===== config.mk =====
export PLATFORM = ihp-sg13g2
export DESIGN_NAME = exc_mem_stage
export DESIGN_NICKNAME = d
export VERILOG_FILES = /design/src/rtl/exc_pkg.sv /design/src/rtl/mem_align_chk.sv /design/src/rtl/exc_mem_stage.sv
export SDC_FILE = /design/constraint.sdc
export NUM_CORES = 1
export LEC_CHECK = 0
export BUFFER_PORTS_ARGS = -buffer_cell sg13g2_buf_4
export CAP_MARGIN = 30
export CORE_ASPECT_RATIO = 0.7
export CORE_UTILIZATION = 48
export CTS_CLUSTER_DIAMETER = 100
export DETAILED_ROUTE_END_ITERATION = 8
export GPL_TIMING_DRIVEN = 0
export PLACE_DENSITY = 0.8
export SYNTH_ARGS = -nofsm -noshare
export SYNTH_HDL_FRONTEND = slang
export SYNTH_SLANG_ARGS = --single-unit

===== constraint.sdc =====
create_clock -name clk -period 1.1 [get_ports clk]
set_input_delay 0 -clock clk [delete_from_list [all_inputs] [get_ports clk]]
set_output_delay 0 -clock clk [all_outputs]
set_load 0.005 [all_outputs]

===== src/rtl/exc_pkg.sv =====
// exc_pkg -- shared definitions for the MEM-stage exception collector.
//   EXC_*     : bit positions inside the 32-bit cp0 exception_type word
//   MEM_OP_*  : data-memory operation codes carried from EX
//   stage_state_e : stage FSM (RUN accepts work, DRAIN discards after a flush)
//   align_res_t   : result bundle of the alignment / byte-lane checker
package exc_pkg;

  localparam int EXC_ADEL_IF = 31;  // fetch address error
  localparam int EXC_RI      = 30;  // reserved instruction
  localparam int EXC_OV      = 29;  // arithmetic overflow
  localparam int EXC_BP      = 28;  // breakpoint
  localparam int EXC_SYS     = 27;  // syscall
  localparam int EXC_ADEL_LD = 26;  // misaligned load
  localparam int EXC_ADES_ST = 25;  // misaligned store
  localparam int EXC_ERET    = 0;   // eret

  localparam logic [3:0] MEM_OP_NONE = 4'd0;
  localparam logic [3:0] MEM_OP_LB   = 4'd1;
  localparam logic [3:0] MEM_OP_LBU  = 4'd2;
  localparam logic [3:0] MEM_OP_LH   = 4'd3;
  localparam logic [3:0] MEM_OP_LHU  = 4'd4;
  localparam logic [3:0] MEM_OP_LW   = 4'd5;
  localparam logic [3:0] MEM_OP_SB   = 4'd6;
  localparam logic [3:0] MEM_OP_SH   = 4'd7;
  localparam logic [3:0] MEM_OP_SW   = 4'd8;

  typedef enum logic {
    ST_RUN   = 1'b0,
    ST_DRAIN = 1'b1
  } stage_state_e;

  typedef struct packed {
    logic        ld_fault;
    logic        st_fault;
    logic [3:0]  wen;
    logic [31:0] lane_data;
  } align_res_t;

endpackage


===== src/rtl/mem_align_chk.sv =====
// mem_align_chk -- combinational alignment check and store lane formatting.
//   mem_op  : operation code (MEM_OP_*)
//   addr_lo : effective address bits [1:0]
//   wdata   : right-justified store data
//   res     : load/store fault flags, byte write enables, lane-replicated data
// Byte ops never fault; halfword ops fault on an odd address, word ops on any
// nonzero low bits. Loads produce no write enables and no lane data.
module mem_align_chk
  import exc_pkg::*;
(
  input  logic [3:0]  mem_op,
  input  logic [1:0]  addr_lo,
  input  logic [31:0] wdata,
  output align_res_t  res
);

  always_comb begin
    res = '0;
    case (mem_op)
      MEM_OP_LH, MEM_OP_LHU: res.ld_fault = addr_lo[0];
      MEM_OP_LW:             res.ld_fault = |addr_lo;
      MEM_OP_SB: begin
        res.wen       = 4'b0001 << addr_lo;
        res.lane_data = {4{wdata[7:0]}};
      end
      MEM_OP_SH: begin
        res.st_fault  = addr_lo[0];
        res.wen       = 4'b0011 << addr_lo;
        res.lane_data = {2{wdata[15:0]}};
      end
      MEM_OP_SW: begin
        res.st_fault  = |addr_lo;
        res.wen       = 4'b1111;
        res.lane_data = wdata;
      end
      default: ;
    endcase
  end

endmodule


===== src/rtl/exc_mem_stage.sv =====
// exc_mem_stage -- MEM-stage exception collector between EX and cp0.
// Registers one instruction per cycle, merges upstream exception bits with
// data-address alignment faults, and issues the data-memory request.
//   clk, rst (sync, active-low)
//   stall_i / flush_i        : hold stage / kill stage and drain FLUSH_DRAIN cycles
//   in_valid_i, pc_i, exc_i, is_branch_i, mem_op_i, mem_addr_i, mem_wdata_i : from EX
//   valid_o, exc_type_o, pc_o, exc_addr_o, in_ds_o : to cp0
//   dmem_en_o, dmem_wen_o, dmem_addr_o, dmem_wdata_o : data memory request
// Optional feature macro EXC_LAST_PC_EN: on a bubble, pc_o shows the last
// captured PC+4 and in_ds_o shows ds_flag, giving cp0 a resumable EPC for an
// asynchronous interrupt. Without it pc_o and in_ds_o are 0 on a bubble.
module exc_mem_stage
  import exc_pkg::*;
#(
  parameter int FLUSH_DRAIN = 1
) (
  input  logic        clk,
  input  logic        rst,
  input  logic        stall_i,
  input  logic        flush_i,
  input  logic        in_valid_i,
  input  logic [31:0] pc_i,
  input  logic [31:0] exc_i,
  input  logic        is_branch_i,
  input  logic [3:0]  mem_op_i,
  input  logic [31:0] mem_addr_i,
  input  logic [31:0] mem_wdata_i,
  output logic        valid_o,
  output logic [31:0] exc_type_o,
  output logic [31:0] pc_o,
  output logic [31:0] exc_addr_o,
  output logic        in_ds_o,
  output logic        dmem_en_o,
  output logic [3:0]  dmem_wen_o,
  output logic [31:0] dmem_addr_o,
  output logic [31:0] dmem_wdata_o
);

  localparam int CW = (FLUSH_DRAIN < 2) ? 1 : $clog2(FLUSH_DRAIN + 1);

  align_res_t   aln;
  logic [31:0]  exc_next;
  logic         fault_ok;
  logic         addr_fault;

  stage_state_e state;
  logic [CW-1:0] drain_cnt;
  logic         valid;
  logic         issued;     // instruction already shown to cp0/memory once
  logic         ds_flag;    // previous captured instruction owns a delay slot
  logic [31:0]  pc_r;
  logic [31:0]  exc_r;
  logic [31:0]  exc_addr_r;
  logic         in_ds_r;
  logic         req_ok_r;   // memory op present and no exception at all
  logic [3:0]   wen_r;
  logic [31:0]  waddr_r;
  logic [31:0]  wdata_r;
  logic         first;
`ifdef EXC_LAST_PC_EN
  logic [31:0]  next_pc_r;
`endif

  mem_align_chk u_align (
    .mem_op  (mem_op_i),
    .addr_lo (mem_addr_i[1:0]),
    .wdata   (mem_wdata_i),
    .res     (aln)
  );

  // Alignment faults only matter when no earlier-stage exception is pending.
  always_comb begin
    fault_ok              = ~|exc_i[EXC_ADEL_IF:EXC_SYS];
    exc_next              = exc_i;
    exc_next[EXC_ADEL_LD] = exc_i[EXC_ADEL_LD] | (fault_ok & aln.ld_fault);
    exc_next[EXC_ADES_ST] = exc_i[EXC_ADES_ST] | (fault_ok & aln.st_fault);
    addr_fault            = fault_ok & (aln.ld_fault | aln.st_fault);
  end

  always_ff @(posedge clk) begin
    if (!rst) begin
      state      <= ST_RUN;
      drain_cnt  <= '0;
      valid      <= 1'b0;
      issued     <= 1'b0;
      ds_flag    <= 1'b0;
      pc_r       <= '0;
      exc_r      <= '0;
      exc_addr_r <= '0;
      in_ds_r    <= 1'b0;
      req_ok_r   <= 1'b0;
      wen_r      <= '0;
      waddr_r    <= '0;
      wdata_r    <= '0;
`ifdef EXC_LAST_PC_EN
      next_pc_r  <= '0;
`endif
    end else if (flush_i) begin
      state     <= ST_DRAIN;
      drain_cnt <= CW'(FLUSH_DRAIN);
      valid     <= 1'b0;
      ds_flag   <= 1'b0;
    end else if (stall_i) begin
      // Everything holds; only remember that the content was already issued.
      issued <= valid;
    end else if (state == ST_DRAIN) begin
      valid     <= 1'b0;
      drain_cnt <= drain_cnt - CW'(1);
      if (drain_cnt == CW'(1)) state <= ST_RUN;
    end else begin
      valid  <= in_valid_i;
      issued <= 1'b0;
      if (in_valid_i) begin
        pc_r       <= pc_i;
        exc_r      <= exc_next;
        exc_addr_r <= addr_fault ? mem_addr_i : pc_i;
        in_ds_r    <= ds_flag;
        ds_flag    <= is_branch_i;
        req_ok_r   <= (mem_op_i != MEM_OP_NONE) && (exc_next == '0);
        wen_r      <= aln.wen;
        waddr_r    <= {mem_addr_i[31:2], 2'b00};
        wdata_r    <= aln.lane_data;
`ifdef EXC_LAST_PC_EN
        next_pc_r  <= pc_i + 32'd4;
`endif
      end
    end
  end

  // The request side is all-zero unless the strobe fires, so memory never
  // sees stale lanes from a faulting or already-issued instruction.
  always_comb begin
    first        = valid & ~issued;
    valid_o      = valid;
    exc_type_o   = first ? exc_r : '0;
    exc_addr_o   = valid ? exc_addr_r : '0;
    dmem_en_o    = first & req_ok_r;
    dmem_wen_o   = dmem_en_o ? wen_r   : '0;
    dmem_addr_o  = dmem_en_o ? waddr_r : '0;
    dmem_wdata_o = dmem_en_o ? wdata_r : '0;
`ifdef EXC_LAST_PC_EN
    pc_o         = valid ? pc_r : next_pc_r;
    in_ds_o      = valid ? in_ds_r : ds_flag;
`else
    pc_o         = valid ? pc_r : '0;
    in_ds_o      = valid & in_ds_r;
`endif
  end

endmodule


==> results of run 1 <==
[routing by layer]
layer   part of all wire [%]  up-vias  GRT usage [%]
Metal1                     -     4908              -
Metal2                    51     5319           38.3
Metal3                    41      762           23.6
Metal4                   8.1       24          0.610
Metal5                  0.47        -              0
[area by class of cell]
class	count	area (um^2)
inverter	68	372
multi-input combinational	705	6650
clock inverter	9	49.0
sequential	169	8280
fill	973	4370
clock buffer	49	1500
tie	171	1240
buffer	84	1640
timing repair buffer	545	8910
[per-stage QoR]
| step | TNS (ps) | instance area, um^2 |
|---|---|---|
| 4_1_cts | -32190 | 27500 |
| 6_report | -31760 | 28700 |
| 5_1_grt | -50370 | 28700 |
| 3_5_place_dp | -79740 | 22200 |
| 3_3_place_gp | -11760 | 21600 |
| 2_1_floorplan | 0 | 17300 |
[tightest hold or removal path, delay by kind of cell]
family	cells	cell delay, ps
buf+inv	1	60
simple gates	1	80
compound gates	3	190
[cells in the mapped netlist]
cell	count	area share [%]
nand2_1	209	9.4
dfrbpq_1	169	51
and2_1	166	9.3
a21oi_1	143	8.1
inv_1	67	2.3
o21ai_1	60	3.4
a221oi_1	38	3.4
buf_1	35	1.6
buf_2	25	1.4
buf_4	19	1.7
nor2_1	15	0.68
nand3_1	12	0.68
nor4_1	10	0.68
mux2_1	9	1.0
nor3_1	9	0.51
buf_8	8	1.2
nand2b_1	4	0.23
nor2b_1	4	0.23
or2_1	4	0.23
nor4_2	3	0.41
or3_1	3	0.24
a21o_1	2	0.16
dlygate4sd1_1	2	0.18
dlygate4sd2_1	2	0.18
nand2b_2	2	0.18
nand3b_1	2	0.16
nand4_1	2	0.14
nor2_2	2	0.14
a21oi_2	1	0.090
a22oi_1	1	0.067
and3_1	1	0.079
and3_2	1	0.079
buf_16	1	0.28
inv_2	1	0.045
nand2_2	1	0.068
tiehi	1	0.045
tielo	1	0.045
xor2_1	1	0.090
[cell families after synthesis]
group                     count (synthesis)
DFF                                     169
buffers and inverters                   160
muxes                                     9
other                                     2
AOI/OAI and AO/OA                       245
xor gates and xnor gates                  1
and+or+nand+nor                         450
[path summary, 6_finish.rpt]
kind	startpoint	to	slack [ps]	depth (start not counted)
worst min register to register	waddr_r[19]	waddr_r[19]	290	2
worst max-delay path	valid_o	dmem_addr_o[15]	-280	9
worst max register to register	state	waddr_r[4]	-190	9
worst min-delay path	mem_op_i[1]	exc_addr_r[0]	40	5
[registers in the layout (all words and copies together), names as in the netlist, 4 cells and up]
name        cells
exc_r          32
exc_addr_r     32
wdata_r        32
waddr_r        30
wen_r           4
pc_r           32
[where the power goes]
| part | switching (uW) | total [uW] | internal [uW] |
|---|---|---|---|
| Clock | 2260 | 6600 | 4340 |
| Sequential | 81.1 | 8650 | 8570 |
| Combinational | 737 | 1620 | 878 |
[what timing repair did]
action	in CTS	in global routing
pin swaps	13	27
setup endpoints to repair	321	311
gates resized for setup	224	125
hold buffers	135	0
gates cloned	0	0
endpoints found under the hold margin	167	0
setup buffers	22	15
==> flow_metrics.env, run 1 <==
export IMPL_routed_wl_metal4_um=5140
export IMPL_avgSynthCellArea_um2=15.6
export IMPL_cp_slowest_cell="dfrbpq_2"
export IMPL_ant_nets=0
export IMPL_min_path_type="input port to flip-flop"
export IMPL_wl_um=63400
export IMPL_max_cap_violations=0
export IMPL_taps=0
export IMPL_first_iter_violations=1018
export IMPL_num_rows=40
export IMPL_grt_pass1_wl_um=82900
export IMPL_netlist_area_mm2=0.0161
export IMPL_die_w_um=254
export IMPL_synth_xor_area_share_pct=0.0901
export IMPL_dpl_hpwl_um=39800
export IMPL_total_power_uw=16900
export IMPL_drt_first_pass_iters=5
export IMPL_crit_buf_inv=6
export IMPL_finalNonFillerCells=1800
export IMPL_drive_above_1_share_pct=30.9
export IMPL_core_area_mm2=0.0330
export IMPL_cp_end_kind="output pin"
export IMPL_start_util_pct=48.8
export IMPL_setup_slack_ps=-280
export IMPL_synthCells=1036
export IMPL_dpl_worst_slack_ps=-577
export IMPL_utilization_pct=86.8
export IMPL_htree_num_levels=5
export IMPL_io_pins=305
export IMPL_fmax_mhz=725
export IMPL_wl_metal3_um=25900
export IMPL_final_cell_mix="buf_4 (298), nand2_1 (186), tiehi (169)"
export IMPL_drv_fanout=1
export IMPL_synthSimpleGateAreaFrac_pct=23.4
export IMPL_clk_pin_slew_ps=30
export IMPL_path_max_fanout=8
export IMPL_leakagePower_uw=0.640
export IMPL_grt_pass1_vias=10434
export IMPL_status="complete, but fails checks"
export IMPL_dp_cells=1578
export IMPL_n_antenna_cell=0
export IMPL_route_detailed_drc=0
export IMPL_synthMuxAreaShare_pct=1.01
export IMPL_ys_seq_area_share_pct=51.4
export IMPL_cts_root_buf="buf_8"
export IMPL_clock_sinks=169
export IMPL_finClkSkew_ps=9.15
export IMPL_grt_max_degree=17
export IMPL_p_per_area_mw_per_mm2=589
export IMPL_slowest_delay_ps=190
export IMPL_required_ps=1100
export IMPL_routedWlPerCell_um=35.2
export IMPL_hold_viol=0
export IMPL_grt_usage_pct=15.2
export IMPL_failed_checks="max-fanout violations, negative setup slack"
export IMPL_setup_viol=304
export IMPL_insertion_delay_ps=370
export IMPL_max_clock_path_buffers=3
export IMPL_synth_cell_types=38
export IMPL_arrival_ps=1380
export IMPL_synth_compound_area_share_pct=15.2
export IMPL_period_minus_slack_ps=1380
export IMPL_numCtsBuffers=49
export IMPL_nets=1931
export IMPL_post_route_period_util_pct=125
export IMPL_ys_ff_latch=169
export IMPL_vias=11013
export IMPL_critPathKind="flip-flop to output pin"
export IMPL_synthToLayoutAreaGrowth_pct=77.8
export IMPL_tightest_slew_ps=312
export IMPL_synth_comb_area_leader="simple AND/OR/NAND/NOR gates"
export IMPL_layout_commonest_cell="buf_4"
export IMPL_cts_tree="done"
export IMPL_crit_chain="nor2b_2 -> and2_1 -> buf_8 -> buf_1 -> buf_8 -> buf_16 -> buf_16 -> and2_1 -> buf_4"
export IMPL_antenna_found_initial=0
export IMPL_die_area_mm2=0.0478
export IMPL_place_congestion=0.568
export IMPL_grt_overflow_total=0
export IMPL_ys_warn_count=1
export IMPL_peakVddDrop_mv=10.5
export IMPL_holdWs_ps=41.2
export IMPL_die_y_um=188
export IMPL_path_delay_family="buffers and inverters"
export IMPL_port_buffers=296
export IMPL_via_per_inst=6.12
export IMPL_critPathLaunchType="flip-flop"
export IMPL_maxSlewViolCount=0
export IMPL_wl_metal2_um=32100
export IMPL_rsz0062_at_grt="yes"
export IMPL_relSlewSlack_pct=87.5
Note: power is estimated with default switching activity, not from simulation.
==> run 2: changes to the inputs <==
--- a/config.mk
+++ b/config.mk
@@ -12,7 +12,7 @@
 export CTS_CLUSTER_DIAMETER = 100
 export DETAILED_ROUTE_END_ITERATION = 8
 export GPL_TIMING_DRIVEN = 0
-export PLACE_DENSITY = 0.8
+export PLACE_DENSITY = 0.79
 export SYNTH_ARGS = -nofsm -noshare
 export SYNTH_HDL_FRONTEND = slang
 export SYNTH_SLANG_ARGS = --single-unit
==> flow_metrics.env, run 2 (synthesis results as in run 1) <==
export IMPL_status="complete, but fails checks"
export IMPL_failed_checks="max-fanout violations, negative setup slack"
export IMPL_ant_nets=0
export IMPL_worstHoldEndpoint="exc_addr_r[1]"
export IMPL_max_clock_path_buffers=3
export IMPL_start_util_pct=48.8
export IMPL_final_cell_mix="buf_4 (279), tiehi (169), dfrbpq_1 (167)"
export IMPL_wl_metal3_um=27100
export IMPL_setup_slack_ps=-264
export IMPL_first_iter_violations=1249
export IMPL_place_congestion=0.574
export IMPL_min_path_cells=5
export IMPL_peakVddDrop_mv=12.2
export IMPL_required_ps=1100
export IMPL_numCtsBuffers=49
export IMPL_arrival_ps=1360
export IMPL_max_cap_violations=0
export IMPL_grt_pass1_vias=10496
export IMPL_cp_end_kind="output pin"
export IMPL_tightest_slew_ps=340
export IMPL_finalNonFillerCells=1811
export IMPL_utilization_pct=91.8
export IMPL_taps=0
export IMPL_finClkSkew_ps=7.33
export IMPL_path_max_fanout=8
export IMPL_total_power_uw=17100
export IMPL_drt_first_pass_iters=5
export IMPL_n_antenna_cell=0
export IMPL_cts_root_buf="buf_8"
export IMPL_fill_cells=734
export IMPL_port_buffers=296
export IMPL_dp_cells=1578
export IMPL_grt_usage_pct=15.3
export IMPL_fmax_mhz=733
export IMPL_multi_input_area_mm2=0.00711
export IMPL_wl_metal2_um=33500
export IMPL_vias=11464
export IMPL_clk_pin_slew_ps=30
export IMPL_rrSetupSlack_ps=-170
export IMPL_num_rows=40
export IMPL_finalInstanceArea_mm2=0.0303
export IMPL_grt_overflow_total=0
export IMPL_setup_viol=275
export IMPL_die_area_mm2=0.0478
export IMPL_insertion_delay_ps=370
export IMPL_maxSlewViolCount=0
export IMPL_antenna_found_initial=0
export IMPL_grt_pass1_wl_um=83100
export IMPL_synthToLayoutAreaGrowth_pct=88.1
export IMPL_r2r_end="exc_addr_r[15]"
export IMPL_nets=1942
export IMPL_tns_ps=-30280
export IMPL_hold_viol=0
export IMPL_leakagePower_uw=0.616
export IMPL_critPathLaunchType="flip-flop"
export IMPL_relSlewSlack_pct=86.4
export IMPL_dpl_hpwl_um=39400
export IMPL_htree_num_levels=5
export IMPL_routed_wl_metal4_um=7280
export IMPL_layout_commonest_cell="buf_4"
export IMPL_clock_sinks=169
export IMPL_hold_start="exc_i[31]"
export IMPL_die_y_um=188
export IMPL_wl_um=68200
export IMPL_placed_cell_area_mm2=0.0222
export IMPL_r2r_start="state"
export IMPL_drv_fanout=1
export IMPL_post_route_period_util_pct=124
export IMPL_via_per_inst=6.33
export IMPL_io_pins=305
export IMPL_routedWlPerCell_um=37.7
export IMPL_grt_max_degree=17
export IMPL_top_layer_used="Metal5"
export IMPL_min_path_type="input port to flip-flop"
export IMPL_drive_above_1_share_pct=37.6
export IMPL_period_minus_slack_ps=1360
export IMPL_critPathKind="flip-flop to output pin"
export IMPL_rsz0062_at_grt="yes"
export IMPL_worstRegToRegCells=8
export IMPL_p_per_area_mw_per_mm2=564
export IMPL_route_detailed_drc=0
export IMPL_cts_tree="done"
export IMPL_die_w_um=254
export IMPL_core_area_mm2=0.0330
export IMPL_seqCellArea_mm2=0.00828
[run 2: power breakdown]
| group | internal [uW] | switching [uW] | total [uW] |
|---|---|---|---|
| clock | 4340 | 2290 | 6630 |
| combinational | 1000 | 816 | 1820 |
| sequential | 8570 | 86.9 | 8650 |
[run 2: how the worst max path moves through the flow]
stage | startpoint | to | slack [ps] | depth (start not counted)
2_1_floorplan | state | pc_r[0] | 100 | 7
3_3_place_gp | valid_o | dmem_wdata_o[19] | -130 | 9
3_5_place_dp | valid_o | dmem_wdata_o[19] | -540 | 11
4_1_cts | valid_o | dmem_wdata_o[19] | -320 | 9
5_1_grt | valid_o | dmem_addr_o[30] | -340 | 8
6_report | valid_o | dmem_addr_o[30] | -260 | 8
[run 2: timing repair]
| item | in CTS | in global routing |
|---|---|---|
| hold buffers | 136 | 2 |
| setup buffers | 19 | 28 |
| gates resized for setup | 215 | 313 |
| setup endpoints to repair | 318 | 315 |
| hold endpoints to repair | 168 | 2 |
| pin swaps | 12 | 117 |
| gates cloned | 0 | 0 |
[run 2: layer usage]
metal / global-route usage [%] / vias to the layer above
Metal1: - / 4935
Metal2: 37.9 / 5589
Metal3: 24.0 / 915
Metal4: 0.937 / 25
Metal5: 0 / -
[run 2: critical path, cell delays in order, from the launching register on]
cell      delay (ps)
dfrbpq_2         190
nor2b_2          120
and2_2           160
buf_8            100
buf_16            80
buf_16            70
buf_16            70
and2_1           110
buf_4            100
[run 2: layout make-up]
| cell class | instances | share of cell area, % |
|---|---|---|
| timing repair buffer | 555 | 32.1 |
| sequential | 169 | 27.3 |
| multi-input combinational | 705 | 23.5 |
| buffer | 85 | 6.69 |
| clock buffer | 49 | 4.96 |
| tie | 171 | 4.09 |
| inverter | 68 | 1.23 |
| clock inverter | 9 | 0.162 |
[run 2: per-stage QoR]
step           setup WS (ps)  hold WS (ps)
2_1_floorplan            102           106
3_3_place_gp            -131           174
3_5_place_dp            -536           175
4_1_cts                 -317         0.626
5_1_grt                 -339          46.5
6_report                -264          42.2
==> run 3: changes to the inputs <==
--- a/config.mk
+++ b/config.mk
@@ -8,7 +8,7 @@
 export BUFFER_PORTS_ARGS = -buffer_cell sg13g2_buf_4
 export CAP_MARGIN = 30
 export CORE_ASPECT_RATIO = 0.7
-export CORE_UTILIZATION = 48
+export CORE_UTILIZATION = 50
 export CTS_CLUSTER_DIAMETER = 100
 export DETAILED_ROUTE_END_ITERATION = 8
 export GPL_TIMING_DRIVEN = 0
==> constraint.sdc (replaced) <==
create_clock -name clk -period 1.4 [get_ports clk]
set_input_delay 0 -clock clk [delete_from_list [all_inputs] [get_ports clk]]
set_output_delay 0 -clock clk [all_outputs]
set_load 0.005 [all_outputs]
==> flow_metrics.env, run 3 (synthesis results as in run 1) <==
export IMPL_status="complete, but fails checks"
export IMPL_failed_checks="max-fanout violations"
export IMPL_synthToLayoutAreaGrowth_pct=66.2
export IMPL_n_antenna_cell=0
export IMPL_hold_viol=0
export IMPL_min_path_type="input port to flip-flop"
export IMPL_finClkSkew_ps=9.25
export IMPL_clock_power_share_pct=39.3
export IMPL_pwr_share_comb_pct=8.3
export IMPL_required_ps=1400
export IMPL_htree_num_levels=5
export IMPL_path_max_fanout=8
export IMPL_rrSetupSlack_ps=40
export IMPL_wl_um=55200
export IMPL_crit_top_cell="buf_16"
export IMPL_routed_wl_metal4_um=3230
export IMPL_peakVddDrop_mv=11.1
export IMPL_wl_metal2_um=27600
export IMPL_place_congestion=0.574
export IMPL_critPathKind="flip-flop to output pin"
export IMPL_max_cap_violations=0
export IMPL_tightest_slew_ps=275
export IMPL_crit_chain="nor2b_2 -> and2_1 -> buf_8 -> buf_16 -> buf_16 -> buf_16 -> buf_16 -> and2_2 -> buf_8"
export IMPL_max_clock_path_buffers=3
export IMPL_die_y_um=185
export IMPL_via_per_inst=5.64
export IMPL_nets=1912
export IMPL_setup_slack_ps=9.71
export IMPL_dpl_worst_slack_ps=-314
export IMPL_power_internal_uw=10700
export IMPL_port_buffers=296
export IMPL_cts_tree="done"
export IMPL_slowest_delay_ps=200
export IMPL_rsz0062_at_grt="yes"
export IMPL_setup_viol=0
export IMPL_grt_pass1_wl_um=80100
export IMPL_finalInstanceArea_mm2=0.0268
export IMPL_min_path_cells=5
export IMPL_critPathLaunchType="flip-flop"
export IMPL_wl_metal3_um=24200
export IMPL_cp_end_kind="output pin"
export IMPL_insertion_delay_ps=380
export IMPL_taps=0
export IMPL_layout_commonest_cell="buf_4"
export IMPL_num_rows=39
export IMPL_post_route_period_util_pct=99.3
export IMPL_total_power_uw=13000
export IMPL_routedWlPerCell_um=31.0
export IMPL_drt_first_pass_iters=5
export IMPL_ant_nets=0
export IMPL_seqPwrFrac_pct=52.4
export IMPL_grt_max_degree=17
export IMPL_numCtsBuffers=49
export IMPL_antenna_found_initial=0
export IMPL_p_per_area_mw_per_mm2=484
export IMPL_die_w_um=250
export IMPL_die_area_mm2=0.0462
export IMPL_fmax_mhz=719
export IMPL_start_util_pct=51.1
export IMPL_worstRegToRegCells=9
export IMPL_p_sw_uw=2240
export IMPL_drive_above_1_share_pct=27.0
export IMPL_placed_cell_area_mm2=0.0222
export IMPL_drv_fanout=1
export IMPL_io_pins=305
export IMPL_worstHoldEndpoint="exc_addr_r[0]"
export IMPL_utilization_pct=84.8
export IMPL_period_minus_slack_ps=1390
export IMPL_dpl_hpwl_um=39500
export IMPL_cts_root_buf="buf_8"
export IMPL_maxSlewViolCount=0
export IMPL_crit_buf_inv=6
export IMPL_grt_overflow_total=0
export IMPL_grt_usage_pct=15.5
export IMPL_final_cell_mix="buf_4 (312), nand2_1 (209), tiehi (169)"
export IMPL_grt_pass1_vias=10290
export IMPL_clk_pin_slew_ps=30
export IMPL_first_iter_violations=702
export IMPL_path_delay_family="buffers and inverters"
export IMPL_clock_sinks=169
export IMPL_vias=10043
export IMPL_route_detailed_drc=0
export IMPL_arrival_ps=1390
export IMPL_hold_start="mem_op_i[3]"
export IMPL_r2r_start="state"
export IMPL_r2r_end="wdata_r[5]"
export IMPL_core_area_mm2=0.0316
export IMPL_swShare_pct=17.3
export IMPL_cp_slowest_cell="dfrbpq_2"
export IMPL_relSlewSlack_pct=89.0
export IMPL_leakagePower_uw=0.594
## run 3: changes by cell type in the layout (fill, tap and decap cells not counted), sizes merged
cell,before,now
dlygate4sd1,0,2
buf,550,518
## run 3: how the worst max path moves through the flow
stage	cells past startpoint	slack (ps)	from	to
after detailed placement	11	-310	valid_o	dmem_wdata_o[1]
after global routing	9	-80	valid_o	dmem_wdata_o[13]
after CTS	10	-80	valid_o	dmem_wdata_o[8]
final	9	10	valid_o	dmem_wdata_o[13]
after floorplan	7	400	state	pc_r[0]
after global placement	9	100	valid_o	dmem_addr_o[26]
## run 3: worst reg2reg max path: cells and delay by family (launching register included)
kind | cells | stage delay [ps]
AO/OA/AOI/OAI | 1 | 90
AND/OR/NAND/NOR | 3 | 430
flip-flops | 1 | 200
buffers and inverters | 5 | 520
## run 3: stage by stage
| step | setup TNS [ps] | instances | hold WS, ps |
|---|---|---|---|
| global route | -3670 | 1781 | 71.5 |
| finish | 0 | 1781 | 61.7 |
| detailed placement | -25050 | 1578 | 177 |
| CTS | -2370 | 1778 | 37.1 |
| floorplan | 0 | 1205 | 106 |
| global placement | 0 | 1501 | 174 |
## run 3: per-layer routing
layer / global-route usage [%] / up-vias / part of all wire (%)
Metal5: 0 / - / 0.22
Metal4: 1.00 / 12 / 5.8
Metal3: 24.7 / 448 / 44
Metal2: 37.7 / 4722 / 50
Metal1: - / 4861 / -
## run 3: final cells by class
cell class                      instances  area, um^2
Multi-Input combinational cell        705        6440
Sequential cell                       169        8280
Inverter                               68         372
Tie cell                              171        1240
Buffer                                 88        1200
Fill cell                            1093        4780
Clock inverter                          9        49.0
Timing Repair Buffer                  522        7690
Clock buffer                           49        1500
## run 3: power by group through the flow
stage | clock [uW] | sequential [uW] | combinational, uW
CTS | 5050 | 6780 | 1020
detailed placement | 0 | 6840 | 751
finish | 5090 | 6790 | 1080
global placement | 0 | 6830 | 695
floorplan | 0 | 6820 | 353
global route | 5300 | 6790 | 1160
## run 3: timing repair
| item | in CTS | in global routing |
|---|---|---|
| cloned | 0 | 0 |
| hold endpoints to repair | 168 | 0 |
| pin swaps | 2 | 3 |
| setup buffers | 6 | 6 |
| resized for setup | 80 | 54 |
| setup endpoints to repair | 255 | 254 |
| hold buffers | 137 | 0 |
